[src/rtl/manchester_pkg.sv]
// Shared constants and state encoding for the Manchester frame arbiter.
package manchester_pkg;

    localparam logic [7:0] PREAMBLE_BYTE = 8'h55;
    localparam logic [7:0] SOF_BYTE      = 8'hD5;

    typedef enum logic [2:0] {
        IDLE = 3'd0,
        PRE  = 3'd1,
        SOF  = 3'd2,
        HDR  = 3'd3,
        PAY  = 3'd4,
        CHK  = 3'd5,
        GAP  = 3'd6
    } state_t;

    // Header byte carries the index of the requester that owns the frame.
    function automatic logic [7:0] src_id(input logic [1:0] gnt);
        return gnt[1] ? 8'h01 : 8'h00;
    endfunction

endpackage

[src/rtl/rr_arbiter2.sv]
// Two-way round-robin arbiter: one-hot grant, pointer moves away from the
// winner whenever the grant is accepted.
module rr_arbiter2 (
    input  logic       clk,
    input  logic       rst,
    input  logic [1:0] req,
    input  logic       accept,
    output logic [1:0] gnt
);

    // prio_q = 0 favours req0, 1 favours req1.
    logic prio_q;
    logic prio_d;

    always_comb begin
        gnt = 2'b00;
        if (req[0] && (!req[1] || !prio_q)) begin
            gnt = 2'b01;
        end else if (req[1]) begin
            gnt = 2'b10;
        end
    end

    always_comb begin
        prio_d = prio_q;
        if (accept && (gnt != 2'b00)) begin
            prio_d = gnt[0];
        end
    end

    always_ff @(posedge clk) begin
        if (rst) begin
            prio_q <= 1'b0;
        end else begin
            prio_q <= prio_d;
        end
    end

endmodule

[src/rtl/manchester_frame_arbiter.sv]
// Arbitrates two byte-stream requesters into framed output:
// preamble, SOF, source ID, payload, XOR checksum, then an idle gap.
module manchester_frame_arbiter
    import manchester_pkg::*;
#(
    parameter int PREAMBLE_LEN = 4,
    parameter int GAP_CYCLES   = 16,
    parameter int MAX_LEN      = 64
) (
    input  logic       aclk,
    input  logic       areset,
    input  logic [7:0] req0_tdata,
    input  logic       req0_tvalid,
    input  logic       req0_tlast,
    output logic       req0_tready,
    input  logic [7:0] req1_tdata,
    input  logic       req1_tvalid,
    input  logic       req1_tlast,
    output logic       req1_tready,
    output logic [7:0] tx_tdata,
    output logic       tx_tvalid,
    input  logic       tx_tready,
    output logic [1:0] grant,
    output logic       busy,
    output logic       frame_done,
    output logic       trunc,
    output logic [2:0] dbg_state
);

    localparam logic [7:0] PRE_LAST = 8'(PREAMBLE_LEN - 1);
    localparam logic [7:0] GAP_LAST = 8'(GAP_CYCLES - 1);
    localparam logic [7:0] PAY_LAST = 8'(MAX_LEN - 1);

    state_t     state_q, state_d;
    logic [7:0] byte_q, byte_d;
    logic       vld_q, vld_d;
    logic [1:0] grant_q, grant_d;
    logic [7:0] cnt_q, cnt_d;
    logic [7:0] pay_cnt_q, pay_cnt_d;
    logic [7:0] csum_q, csum_d;
    logic       done_q, done_d;
    logic       trunc_q, trunc_d;

    logic [1:0] arb_gnt;
    logic [7:0] sel_tdata;
    logic       sel_tvalid;
    logic       sel_tlast;
    logic       in_pay;
    logic       xfer;

    rr_arbiter2 u_arb (
        .clk    (aclk),
        .rst    (areset),
        .req    ({req1_tvalid, req0_tvalid}),
        .accept (state_q == IDLE),
        .gnt    (arb_gnt)
    );

    // Valid/ready: a byte moves on any rising edge where valid and ready are
    // both high; a source holding valid keeps its data stable until then.
    // In PAY the granted requester is wired straight through to tx.
    always_comb begin
        in_pay      = (state_q == PAY) && !areset;
        sel_tdata   = grant_q[1] ? req1_tdata  : req0_tdata;
        sel_tvalid  = grant_q[1] ? req1_tvalid : req0_tvalid;
        sel_tlast   = grant_q[1] ? req1_tlast  : req0_tlast;
        tx_tvalid   = (state_q == PAY) ? (sel_tvalid && !areset) : vld_q;
        tx_tdata    = (state_q == PAY) ? sel_tdata : byte_q;
        req0_tready = in_pay && grant_q[0] && tx_tready;
        req1_tready = in_pay && grant_q[1] && tx_tready;
        xfer        = tx_tvalid && tx_tready;
        grant       = grant_q;
        busy        = (state_q != IDLE);
        frame_done  = done_q;
        trunc       = trunc_q;
        dbg_state   = state_q;
    end

    always_comb begin
        state_d   = state_q;
        byte_d    = byte_q;
        vld_d     = vld_q;
        grant_d   = grant_q;
        cnt_d     = cnt_q;
        pay_cnt_d = pay_cnt_q;
        csum_d    = csum_q;
        done_d    = 1'b0;
        trunc_d   = 1'b0;
        case (state_q)
            IDLE: begin
                if (arb_gnt != 2'b00) begin
                    state_d   = PRE;
                    grant_d   = arb_gnt;
                    byte_d    = PREAMBLE_BYTE;
                    vld_d     = 1'b1;
                    cnt_d     = 8'd0;
                    pay_cnt_d = 8'd0;
                    csum_d    = 8'd0;
                end
            end
            PRE: begin
                if (xfer) begin
                    if (cnt_q == PRE_LAST) begin
                        state_d = SOF;
                        byte_d  = SOF_BYTE;
                        cnt_d   = 8'd0;
                    end else begin
                        cnt_d = cnt_q + 8'd1;
                    end
                end
            end
            SOF: begin
                if (xfer) begin
                    state_d = HDR;
                    byte_d  = src_id(grant_q);
                end
            end
            HDR: begin
                if (xfer) begin
                    state_d = PAY;
                    byte_d  = 8'd0;
                    vld_d   = 1'b0;
                end
            end
            PAY: begin
                if (xfer) begin
                    csum_d    = csum_q ^ sel_tdata;
                    pay_cnt_d = pay_cnt_q + 8'd1;
                    // A frame that hits MAX_LEN without tlast is cut here;
                    // the rest of the packet competes again from IDLE.
                    if (sel_tlast || (pay_cnt_q == PAY_LAST)) begin
                        state_d = CHK;
                        byte_d  = csum_q ^ sel_tdata;
                        vld_d   = 1'b1;
                        trunc_d = !sel_tlast;
                    end
                end
            end
            CHK: begin
                if (xfer) begin
                    state_d = GAP;
                    byte_d  = 8'd0;
                    vld_d   = 1'b0;
                    grant_d = 2'b00;
                    cnt_d   = 8'd0;
                    done_d  = 1'b1;
                end
            end
            GAP: begin
                if (cnt_q == GAP_LAST) begin
                    state_d = IDLE;
                    cnt_d   = 8'd0;
                end else begin
                    cnt_d = cnt_q + 8'd1;
                end
            end
            default: begin
                state_d = IDLE;
                vld_d   = 1'b0;
                grant_d = 2'b00;
            end
        endcase
    end

    always_ff @(posedge aclk) begin
        if (areset) begin
            state_q   <= IDLE;
            byte_q    <= 8'd0;
            vld_q     <= 1'b0;
            grant_q   <= 2'b00;
            cnt_q     <= 8'd0;
            pay_cnt_q <= 8'd0;
            csum_q    <= 8'd0;
            done_q    <= 1'b0;
            trunc_q   <= 1'b0;
        end else begin
            state_q   <= state_d;
            byte_q    <= byte_d;
            vld_q     <= vld_d;
            grant_q   <= grant_d;
            cnt_q     <= cnt_d;
            pay_cnt_q <= pay_cnt_d;
            csum_q    <= csum_d;
            done_q    <= done_d;
            trunc_q   <= trunc_d;
        end
    end

endmodule

[config.mk]
export PLATFORM = asap7
export DESIGN_NAME = manchester_frame_arbiter
export DESIGN_NICKNAME = d
export VERILOG_FILES = /design/src/rtl/manchester_pkg.sv /design/src/rtl/rr_arbiter2.sv /design/src/rtl/manchester_frame_arbiter.sv
export SDC_FILE = /design/constraint.sdc
export NUM_CORES = 1
export LEC_CHECK = 0
export BUFFER_PORTS_ARGS = -buffer_cell BUFx4_ASAP7_75t_R
export CAP_MARGIN = 20
export CELL_PAD_IN_SITES_DETAIL_PLACEMENT = 0
export CELL_PAD_IN_SITES_GLOBAL_PLACEMENT = 1
export CORE_MARGIN = 1
export CORE_UTILIZATION = 40
export CORNER = TC
export CTS_BUF_LIST = BUFx16f_ASAP7_75t_R
export DETAILED_ROUTE_END_ITERATION = 10
export PLACE_DENSITY_LB_ADDON = 0.1
export SYNTH_ARGS = -nofsm -noshare
export SYNTH_HDL_FRONTEND = slang
export SYNTH_HIERARCHICAL = 1
export SYNTH_MINIMUM_KEEP_SIZE = 0
export SYNTH_SLANG_ARGS = --single-unit
export TNS_END_PERCENT = 5
[constraint.sdc]
# times in ps, capacitances in fF
create_clock -name aclk -period 560 [get_ports aclk]
set_input_delay 112 -clock aclk [delete_from_list [all_inputs] [get_ports aclk]]
set_output_delay 112 -clock aclk [all_outputs]
set_load 3 [all_outputs]
### Yosys cells after proc, flatten, opt, wreduce, memory -nomap -nowiden

Cells that the tools add are included.

| cells by class | value |
|---|---|
| divide/modulo/power cells | 0 |
| shift operators | 0 |
| $add $sub $neg | 2 |
| reductions and logical operators | 32 |
| mux-type cells | 44 |
| order comparisons | 0 |
| $mul | 0 |
| equality and inequality tests | 19 |
| bitwise operators | 7 |

Operators by type and width:

| cell | count |
|---|---|
| 8-bit two-way mux | 15 |
| 8-bit one-hot mux with 5 select lines | 1 |
| 8-bit one-hot mux with 2 select lines | 2 |
| 8-bit one-hot mux with 4 select lines | 1 |
| 3-bit two-way mux | 9 |
| 3-bit one-hot mux with 7 select lines | 1 |
| 8-bit by 1-bit adder with 8-bit output (second input constant) | 2 |
| 2-bit inequality test (second input constant) | 8 |
| 3-bit equality test (second input constant) | 3 |
| 1-bit logical AND | 9 |
| 1-bit two-way mux | 9 |
| 9-bit AND reduction | 1 |
| 8-bit by 2-bit equality test with 1-bit output (second input constant) | 1 |
| 8-bit by 4-bit equality test with 1-bit output (second input constant) | 1 |
| 8-bit by 6-bit equality test with 1-bit output (second input constant) | 1 |
| 2-bit two-way mux | 4 |
| 8-bit AND reduction | 1 |
| 8-bit bitwise XOR | 1 |
| 3-bit by 2-bit equality test with 1-bit output (second input constant) | 2 |
| 1-bit inverter | 6 |
| 2-bit one-hot mux with 3 select lines | 1 |
| 3-bit AND reduction | 2 |
| 5-bit AND reduction | 1 |
| 5-bit nonzero test | 1 |
| other kinds (14) | 21 |

| word-level totals | value |
|---|---|
| register bits | 41 |
| bits in writable memories | 0 |
| latch bits | 0 |
| logic and storage cells | 114 |
| output and inout bits | 19 |
| memories | 0 |
| memory bits (read-only) | 0 |

### Longest topological paths before layout

Gate-level depths: netlist of the first run.

| logic depth | value |
|---|---|
| depth after elaboration | 7 |
| mapped depth | 9 |
| mapped depth without buffers | 8 |

### By module

The synthesis of the first run kept the hierarchy.

By module, submodules not included:

| module | cells an instance | instances | area an instance (µm²) |
|---|---|---|---|
| manchester_frame_arbiter | 306 | 1 | 37.135 |
| rr_arbiter2 | 8 | 1 | 0.904 |

### Least setup slack after synthesis of the first run

No wires, ideal clock.

| path | value |
|---|---|
| path type | register to output |
| start | register state_q[1] (netlist: dbg_state[1]) |
| end | output req0_tready |
| data arrival time | 252.9 ps |
| cell stages (with the launch flop) | 9 |
| path slack | 195.1 ps |
| buffers on the path | 4 |
| required time | 448.0 ps |
| cells stage by stage | DFFHQNx1 > BUFx3 > NAND2x1 > BUFx2 > OR2x2 > BUFx2 > BUFx2 > OR2x2 > NOR2x1 |

| on the way | value |
|---|---|
| word-level cells in the longest chain between the ends | 4 |

Ends and longest elaborated chain:

| item | RTL line | source |
|---|---|---|
| start, declared | manchester_frame_arbiter.sv:34 | `state_t state_q, state_d;` |
| start signal, assigned | manchester_frame_arbiter.sv:177 | `state_q <= state_d;` |
| 3-bit equality test | manchester_frame_arbiter.sv:63 | `in_pay = (state_q == PAY) && !areset;` |
| 1-bit logical AND | manchester_frame_arbiter.sv:63 |  |
| 1-bit logical AND (2 in series) | manchester_frame_arbiter.sv:69 | `req0_tready = in_pay && grant_q[0] && tx_tready;` |
| end, declared | manchester_frame_arbiter.sv:15 | `output logic req0_tready,` |

No other way between the ends.

### Worst setup path in the final report of the first run

| path | value |
|---|---|
| start | register state_q[1] (netlist: dbg_state[1]) |
| end | output tx_tdata[5] |

| on the way | value |
|---|---|
| word-level cells in the longest chain between the ends | 2 |

Ends and longest elaborated chain:

| item | RTL line | source |
|---|---|---|
| 3-bit equality test | manchester_frame_arbiter.sv:68 | `tx_tdata = (state_q == PAY) ? sel_tdata : byte_q;` |
| 8-bit two-way mux | manchester_frame_arbiter.sv:68 |  |
| end, declared | manchester_frame_arbiter.sv:20 | `output logic [7:0] tx_tdata,` |

No other way between the ends.

==> impl_metrics.yaml, run 1 <==
die:
  start_util_pct: 41.4
  coreArea_sq_um: 91.9
  ioPinCount: 42
  fp-row-count: 35
  die-area_sq_um: 138
  dieWidth_um: 11.8
  die_height_um: 11.8
power_and_ir_drop:
  power_density_nw_per_um2: 9640
  p_sw_share_pct: 37.2
  seq_power_share_pct: 30.2
  combinationalPowerShare_pct: 47.0
  switchingPower_w: 0.000161
  p_clk_share_pct: 22.8
  p_leak_nw: 40.9
  internal_power_w: 0.000271
  max-vdd-ir-drop_uv: 2970
timing:
  tightest_slew_ps: 124
  min_period_over_period_pct: 79.9
  finalSetupViolCount: 0
  worst_slack_ps: 112
  holdWs_ps: 59.6
  fin_setup_tns_ps: 0
  maxSlewViolCount: 0
  fmax_mhz: 2230
  skew_ps: 2.57
  finalCriticalPeriod_ps: 448
  hold_viol: 0
  slew_headroom_pct: 61.1
  rsz0062_at_grt: "false"
final_layout:
  multiInputGateArea_sq_um: 23.2
  final_cell_mix: "DFFHQNx1, BUFx4, INVx1"
  syn_to_final_growth_pct: 17.9
  antennaDiodeCount: 0
  seq_area_sq_um: 12.0
  n_fill_cell: 526
  nets: 370
  drive_gt1_share_pct: 35.9
drt:
  ant_nets: 0
  wl_um: 778
  drtPass1Iterations: 3
  detail_route.vias_per_cell: 6.75
  dr_wl_m3_um: 351
  routed.top_layer: "M5"
  wl_m4_um: 67
  via_count: 2821
  wl_per_cell_um: 1.86
  drc: 0
  drtIter0Drc: 64
  drt-m2-wl_um: 335
synth:
  yosys_warnings: 33
  synth_comb_area_leader: "simple AND/OR/NAND/NOR gates"
  yosys.area_share.simple_pct: 29.7
  synth_async_sr_flop_share_pct: 0
  syn_nets: 337
  synthCells: 314
  netlist_area_sq_um: 38.0
  ys.flop_type: "DFFHQNx1"
  synth-adder-area-share_pct: 0
  avgSynthCellArea_sq_um: 0.121
  synth-seq-cells: 41
  synth_cell_types: 31
  synth_xor_area_share_pct: 4.22
  synth_compound_area_share_pct: 27.0
  ys_seq_area_share_pct: 31.4
cts:
  cts_buffer_depth: 2
  cts_resized: 0
  cts.sinks: 41
  cts_inserted_buffers: 5
  cts_setup_buffers: 0
  cts_root_buffer: "BUFx16f"
  htree_levels: 2
  path_clk_slew_ps: 11
  cts_tree: "built"
  clkLatencyLatePin_ps: 40
  ctsHoldBuffers: 0
place:
  dpl.hpwl_um: 568
  post-place-ws_ps: 129
  port_buffers: 41
  gp_congestion: 0.522
setup_path:
  crit_type: "register to output port"
  critPathRequiredTime_ps: 448
  cp-start-kind: "register"
  worst-path-max-fanout: 19
  cp.arrival_ps: 336
  endpoint_kind: "output port"
global_route:
  grt_usage_pct: 6.99
  grt_max_degree: 31
  grt_pass1_vias: 2668
  grt_pass1_wl_um: 1260
  overflow: 0
run:
  max_cap_viol_count: 0
run_status:
  status: "finished, final reports clean"
min_path:
  hold_path.class: "register to register"
==> synthesized netlist by cell type, types with 2 or more instances <==
library cell	count	area share [%]
DFFHQNx1	41	31
INVx1	34	3.9
AO21x1	29	6.7
OA21x2	20	5.4
AND2x2	19	4.4
NOR2x1	18	4.1
AND3x1	16	3.7
OR2x2	15	3.4
NAND2x1	14	3.2
BUFx2	12	2.3
OR3x1	12	2.8
AOI21x1	10	3.1
AO32x1	9	2.8
AOI211x1	9	4.1
OA211x2	7	2.1
OR4x1	7	1.9
AND4x1	6	1.6
NAND3x1	6	2.5
XOR2x2	6	2.5
BUFx3	4	0.92
OAI21x1	4	1.2
XNOR2x2	4	1.7
AND5x1	3	0.92
NOR3x1	2	0.84
==> flip-flops by register name, indices dropped and copies added, names as in the netlist <==
register      count
csum_q            8
dbg_state         3
cnt_q             8
grant             2
frame_done        1
vld_q             1
trunc             1
pay_cnt_q         8
u_arb/prio_q      1
byte_q            8
==> area by class of cell <==
| class | count | area share (%) |
|---|---|---|
| clock buffers | 5 | 3.58 |
| well taps | 70 | 4.55 |
| inverters | 35 | 3.45 |
| flip-flops and latches | 41 | 26.7 |
| repair buffers | 43 | 9.72 |
| clock inverters | 3 | 0.358 |
| multi-input cells | 221 | 51.7 |
==> logic make-up (layout without fill, tap and decap cells) <==
kind of cell	after synthesis	count (layout)
simple gates	119	119
compound gates	92	92
buf+inv	52	86
flops	41	41
xor+xnor	10	10
==> power groups by stage <==
stage	combinational [W]	clock (W)	sequential (W)
6_report	0.000203	0.0000985	0.000130
5_1_grt	0.000215	0.000102	0.000132
4_1_cts	0.000205	0.0000994	0.000131
3_5_place_dp	0.000204	0	0.000133
3_3_place_gp	0.000205	0	0.000133
2_1_floorplan	0.000180	0	0.000125
==> per-stage QoR <==
| stage | std cells | utilization, % | instance area (sq um) | power (W) |
|---|---|---|---|---|
| after detailed placement | 410 | 46.9 | 43.1 | 0.000337 |
| after global routing | 418 | 48.8 | 44.8 | 0.000449 |
| after CTS | 418 | 48.8 | 44.8 | 0.000435 |
| after global placement | 410 | 46.9 | 43.1 | 0.000338 |
| after floorplan | 314 | - | 38.0 | 0.000305 |
| final | 418 | 48.8 | 44.8 | 0.000432 |
==> path summary, 6_finish.rpt <==
kind	depth (start not counted)	end	slack, ps	startpoint
setup reg to reg	7	byte_q[6]	159	dbg_state[1]
hold reg to reg	1	byte_q[0]	60	byte_q[0]
setup / recovery	5	tx_tdata[5]	112	dbg_state[1]
hold / removal	1	byte_q[0]	60	byte_q[0]
==> metal layers <==
layer	vias to the layer above	GRT usage [%]
M1	1160	-
M2	1523	16.5
M3	111	13.3
M4	27	2.72
M5	0	1.57
M6	0	0
M7	-	0
==> critical path, cell delays in order (launching register included) <==
cell,delay (ps)
DFFHQNx1,78
NAND2x1,64
OR2x2,64
OR2x2,37
OA21x2,21
BUFx4,26
Note: power is estimated with default switching activity, not from simulation.
==> run 2, diff against run 1 <==
==> constraint.sdc (replaced) <==
# times in ps, capacitances in fF
create_clock -name aclk -period 400 [get_ports aclk]
set_input_delay 80 -clock aclk [delete_from_list [all_inputs] [get_ports aclk]]
set_output_delay 80 -clock aclk [all_outputs]
set_load 3 [all_outputs]
==> run 2 against run 1 <==
Compared with the run above:
- final cell count increased by 1.9%
- clock skew increased by 0.22 ps
- register-to-register slack got worse by 110 ps
- combinational power rose by 48%
- largest cell class unchanged
- critical endpoint is now tx_tdata[0]
==> impl_metrics.yaml, run 2 (same netlist as run 1, synthesis figures left out) <==
run_status:
  status: "finished, final reports clean"
setup_path:
  cp-start-kind: "register"
  crit_type: "register to output port"
  ff2ff_path_depth: 7
  cp.arrival_ps: 294
  critPathRequiredTime_ps: 320
  endpoint_kind: "output port"
  r2r_start: "cnt_q[1]"
  worst-path-max-fanout: 19
  r2r_end: "byte_q[6]"
  r2r_slack_ps: 47
power_and_ir_drop:
  p_leak_nw: 42.8
  combinationalPowerShare_pct: 47.4
  power.total_w: 0.000634
  p_sw_share_pct: 36.4
  switchingPower_w: 0.000231
  internal_power_w: 0.000403
  p_clk_share_pct: 24.7
  seq_power_share_pct: 27.8
  max-vdd-ir-drop_uv: 4430
  power_density_nw_per_um2: 13800
final_layout:
  n_fill_cell: 531
  nets: 378
  multiInputGateArea_sq_um: 23.2
  seq_area_sq_um: 12.0
  drive_gt1_share_pct: 37.6
  antennaDiodeCount: 0
  syn_to_final_growth_pct: 20.5
  final_area_sq_um: 45.8
  final_cell_mix: "DFFHQNx1, BUFx4, INVx1"
timing:
  fin_setup_tns_ps: 0
  min_period_over_period_pct: 93.5
  tightest_slew_ps: 103
  skew_ps: 2.79
  rsz0062_at_grt: "false"
  fmax_mhz: 2670
  finalSetupViolCount: 0
  maxSlewViolCount: 0
  slew_headroom_pct: 67.7
  finalCriticalPeriod_ps: 374
  hold_viol: 0
min_path:
  hold_start: "byte_q[0]"
  min_path_cells: 1
  hold_path.class: "register to register"
  min_to: "byte_q[0]"
die:
  dieWidth_um: 11.8
  coreArea_sq_um: 91.9
  die-area_sq_um: 138
  ioPinCount: 42
  die_height_um: 11.8
  start_util_pct: 41.4
  fp-row-count: 35
place:
  dpl.hpwl_um: 578
  gp_congestion: 0.529
  place_area_sq_um: 43.8
  port_buffers: 41
drt:
  wl_um: 778
  wl_per_cell_um: 1.83
  ant_nets: 0
  via_count: 2850
  detail_route.vias_per_cell: 6.69
  drtPass1Iterations: 3
  drc: 0
  drtIter0Drc: 41
cts:
  ctsHoldBuffers: 0
  cts.sinks: 41
  cts_tree: "built"
  path_clk_slew_ps: 11
  htree_levels: 2
  cts_buffer_depth: 2
  clkLatencyLatePin_ps: 40
  cts_root_buffer: "BUFx16f"
  cts_inserted_buffers: 5
  cts_resized: 0
  cts_setup_buffers: 0
global_route:
  grt_max_degree: 28
  grt_pass1_wl_um: 1260
  grt_usage_pct: 7.04
  grt_pass1_vias: 2721
  overflow: 0
run:
  max_cap_viol_count: 0
==> run 2: layer usage <==
layer | GRT usage (%) | wire length (um) | vias to the layer above
M4 | 2.13 | 60 | 21
M2 | 17.3 | 342 | 1512
M6 | 0 | 0 | 0
M3 | 13.4 | 355 | 141
M7 | 0 | 0 | -
M5 | 1.51 | 20 | 0
M1 | - | - | 1176
==> run 2: cell type report <==
type	instances	share of cell area, %
Multi-Input combinational cell	221	50.6
Tap cell	70	4.45
Sequential cell	41	26.1
Inverter	35	3.37
Timing Repair Buffer	51	11.0
Clock buffer	6	4.20
Clock inverter	2	0.286
==> run 2: power by group through the flow <==
stage / Sequential, W / Combinational (W) / Clock [W]
finish: 0.000176 / 0.000301 / 0.000157
global route: 0.000178 / 0.000318 / 0.000162
CTS: 0.000177 / 0.000302 / 0.000158
detailed placement: 0.000179 / 0.000301 / 0
global placement: 0.000180 / 0.000302 / 0
floorplan: 0.000175 / 0.000252 / 0
==> run 2: per-stage QoR <==
step	worst slack (ps)	hold WS, ps	utilization (%)	cells
after global placement	49.2	58.4	47.7	418
after detailed placement	50.0	58.0	47.7	418
final	25.9	58.1	49.9	426
after floorplan	55.5	56.5	-	314
after CTS	23.5	59.1	49.9	426
after global routing	11.2	60.8	49.9	426
==> run 2: worst max path at each step <==
stage                 startpoint            to  slack (ps)  cells past startpoint
global placement     req1_tvalid  pay_cnt_q[3]          49                      9
detailed placement   req1_tvalid  pay_cnt_q[3]          50                      9
global route        dbg_state[0]   tx_tdata[0]          11                      5
finish              dbg_state[0]   tx_tdata[0]          26                      5
CTS                 dbg_state[0]   tx_tdata[0]          23                      5
floorplan               cnt_q[0]  dbg_state[0]          56                      8
==> run 2: critical path, stage by stage, from the launching register on <==
cell and delay [ps]:
DFFHQNx1 76, NAND2x1 37, OR2x2 55, OR2x2 36, OA21x2 22, BUFx4 25
==> run 3, diff against run 2 <==
--- a/config.mk
+++ b/config.mk
@@ -13,7 +13,9 @@
 export CORE_UTILIZATION = 40
 export CORNER = TC
 export CTS_BUF_LIST = BUFx16f_ASAP7_75t_R
+export CTS_CLUSTER_SIZE = 16
 export DETAILED_ROUTE_END_ITERATION = 10
+export MAX_ROUTING_LAYER = M5
 export PLACE_DENSITY_LB_ADDON = 0.1
 export SYNTH_ARGS = -nofsm -noshare
 export SYNTH_HDL_FRONTEND = slang
==> run 3 against run 2 <==
Compared with the run above:
- design area down 0.60%
- first-iteration DRC count up 46%
- critical path depth unchanged
- sequential cell count unchanged
- worst setup slack worse by 3.9 ps
- highest routed layer unchanged
==> impl_metrics.yaml, run 3 (same netlist as run 1, synthesis figures left out) <==
place:
  gp_congestion: 0.553
  port_buffers: 41
  post-place-ws_ps: 47.7
  dpl.hpwl_um: 584
final_layout:
  antennaDiodeCount: 0
  drive_gt1_share_pct: 37.4
  nets: 378
  final_cell_mix: "DFFHQNx1, BUFx4, INVx1"
  final_util_pct: 49.6
  n_fill_cell: 497
  syn_to_final_growth_pct: 19.7
global_route:
  grt_usage_pct: 9.23
  grt_max_degree: 28
  grt_pass1_wl_um: 1260
  overflow: 0
  grt_pass1_vias: 2762
cts:
  clkLatencyLatePin_ps: 41
  ctsHoldBuffers: 0
  cts_tree: "built"
  path_clk_slew_ps: 11
  cts_setup_buffers: 0
  cts_buffer_depth: 2
  cts.sinks: 41
  cts_resized: 0
  cts_root_buffer: "BUFx16f"
  cts_inserted_buffers: 5
  htree_levels: 2
power_and_ir_drop:
  combinationalPowerShare_pct: 48.8
  p_clk_share_pct: 22.4
  internal_power_w: 0.000387
  p_sw_share_pct: 37.1
  max-vdd-ir-drop_uv: 3780
  switchingPower_w: 0.000228
  p_leak_nw: 42.3
  power_density_nw_per_um2: 13500
  seq_power_share_pct: 28.7
setup_path:
  ff2ff_path_depth: 7
  r2r_slack_ps: 49
  crit_family: "simple AND/OR/NAND/NOR gates"
  max_stage_delay_ps: 77
  path_cells: "NAND2x1 -> OR2x2 -> OR2x2 -> OA21x2 -> BUFx4"
  r2r_end: "byte_q[6]"
  worst-path-max-fanout: 19
  critPathRequiredTime_ps: 320
  critPathBufInv: 1
  crit_start: "dbg_state[0]"
  endpoint: "tx_tdata[3]"
  cp.depth: 5
  r2r_start: "cnt_q[1]"
  cp.arrival_ps: 298
  endpoint_kind: "output port"
  crit_type: "register to output port"
  critPathSlowestCell: "DFFHQNx1"
  crit_top_cell: "OR2x2"
  cp-start-kind: "register"
drt:
  wl_m4_um: 39
  drt-m2-wl_um: 357
  wl_um: 787
  drtPass1Iterations: 2
  dr_wl_m3_um: 368
  drc: 0
  drtIter0Drc: 60
  detail_route.vias_per_cell: 6.73
  wl_per_cell_um: 1.85
  via_count: 2867
  ant_nets: 0
timing:
  fmax_mhz: 2650
  slew_headroom_pct: 64.7
  maxSlewViolCount: 0
  skew_ps: 3.14
  worst_slack_ps: 21.9
  finalSetupViolCount: 0
  finalCriticalPeriod_ps: 378
  fin_setup_tns_ps: 0
  tightest_slew_ps: 113
  rsz0062_at_grt: "false"
  hold_viol: 0
  min_period_over_period_pct: 94.5
min_path:
  hold_path.class: "register to register"
run:
  max_cap_viol_count: 0
die:
  die-area_sq_um: 138
  die_height_um: 11.8
  coreArea_sq_um: 91.9
  dieWidth_um: 11.8
  ioPinCount: 42
  start_util_pct: 41.4
  fp-row-count: 35
run_status:
  status: "finished, final reports clean"
==> run 3: layer usage <==
layer  up-vias  track usage, %  part of all wire, %
M6           0               -                    0
M4          22            1.84                  5.0
M5           0            1.66                  2.8
M1        1176               -                    -
M7           -               -                    0
M3         119            13.8                   47
M2        1550            17.2                   45
==> run 3: metrics by stage <==
step | area, sq um | hold WS, ps | total power, W | std cells
final | 45.5 | 58.3 | 0.000615 | 426
after detailed placement | 43.8 | 58.5 | 0.000482 | 418
after global routing | 45.5 | 59.9 | 0.000639 | 426
after CTS | 45.5 | 59.3 | 0.000619 | 426
after global placement | 43.8 | 58.5 | 0.000482 | 418
after floorplan | 38.0 | 56.5 | 0.000426 | 314
==> run 3: worst min path at each step <==
stage                   start        end  cells past startpoint
floorplan           byte_q[0]  byte_q[0]                      1
global placement    byte_q[0]  byte_q[0]                      1
global route        byte_q[0]  byte_q[0]                      1
CTS                 byte_q[0]  byte_q[0]                      1
finish              byte_q[0]  byte_q[0]                      1
detailed placement  byte_q[0]  byte_q[0]                      1
==> run 3: layout make-up <==
class,count,area [sq um],area share [%]
multi-input cells,221,23.2,50.9
flip-flops and latches,41,12.0,26.2
repair buffers,51,5.06,11.1
well taps,70,2.04,4.48
clock buffers,5,1.60,3.52
inverters,35,1.55,3.39
clock inverters,3,0.175,0.384
==> run 3: power by group through the flow <==
stage	logic, W	clock network [W]	registers, W
floorplan	0.000252	0	0.000175
global placement	0.000302	0	0.000180
detailed placement	0.000303	0	0.000179
CTS	0.000303	0.000140	0.000177
global route	0.000318	0.000143	0.000178
finish	0.000300	0.000138	0.000177
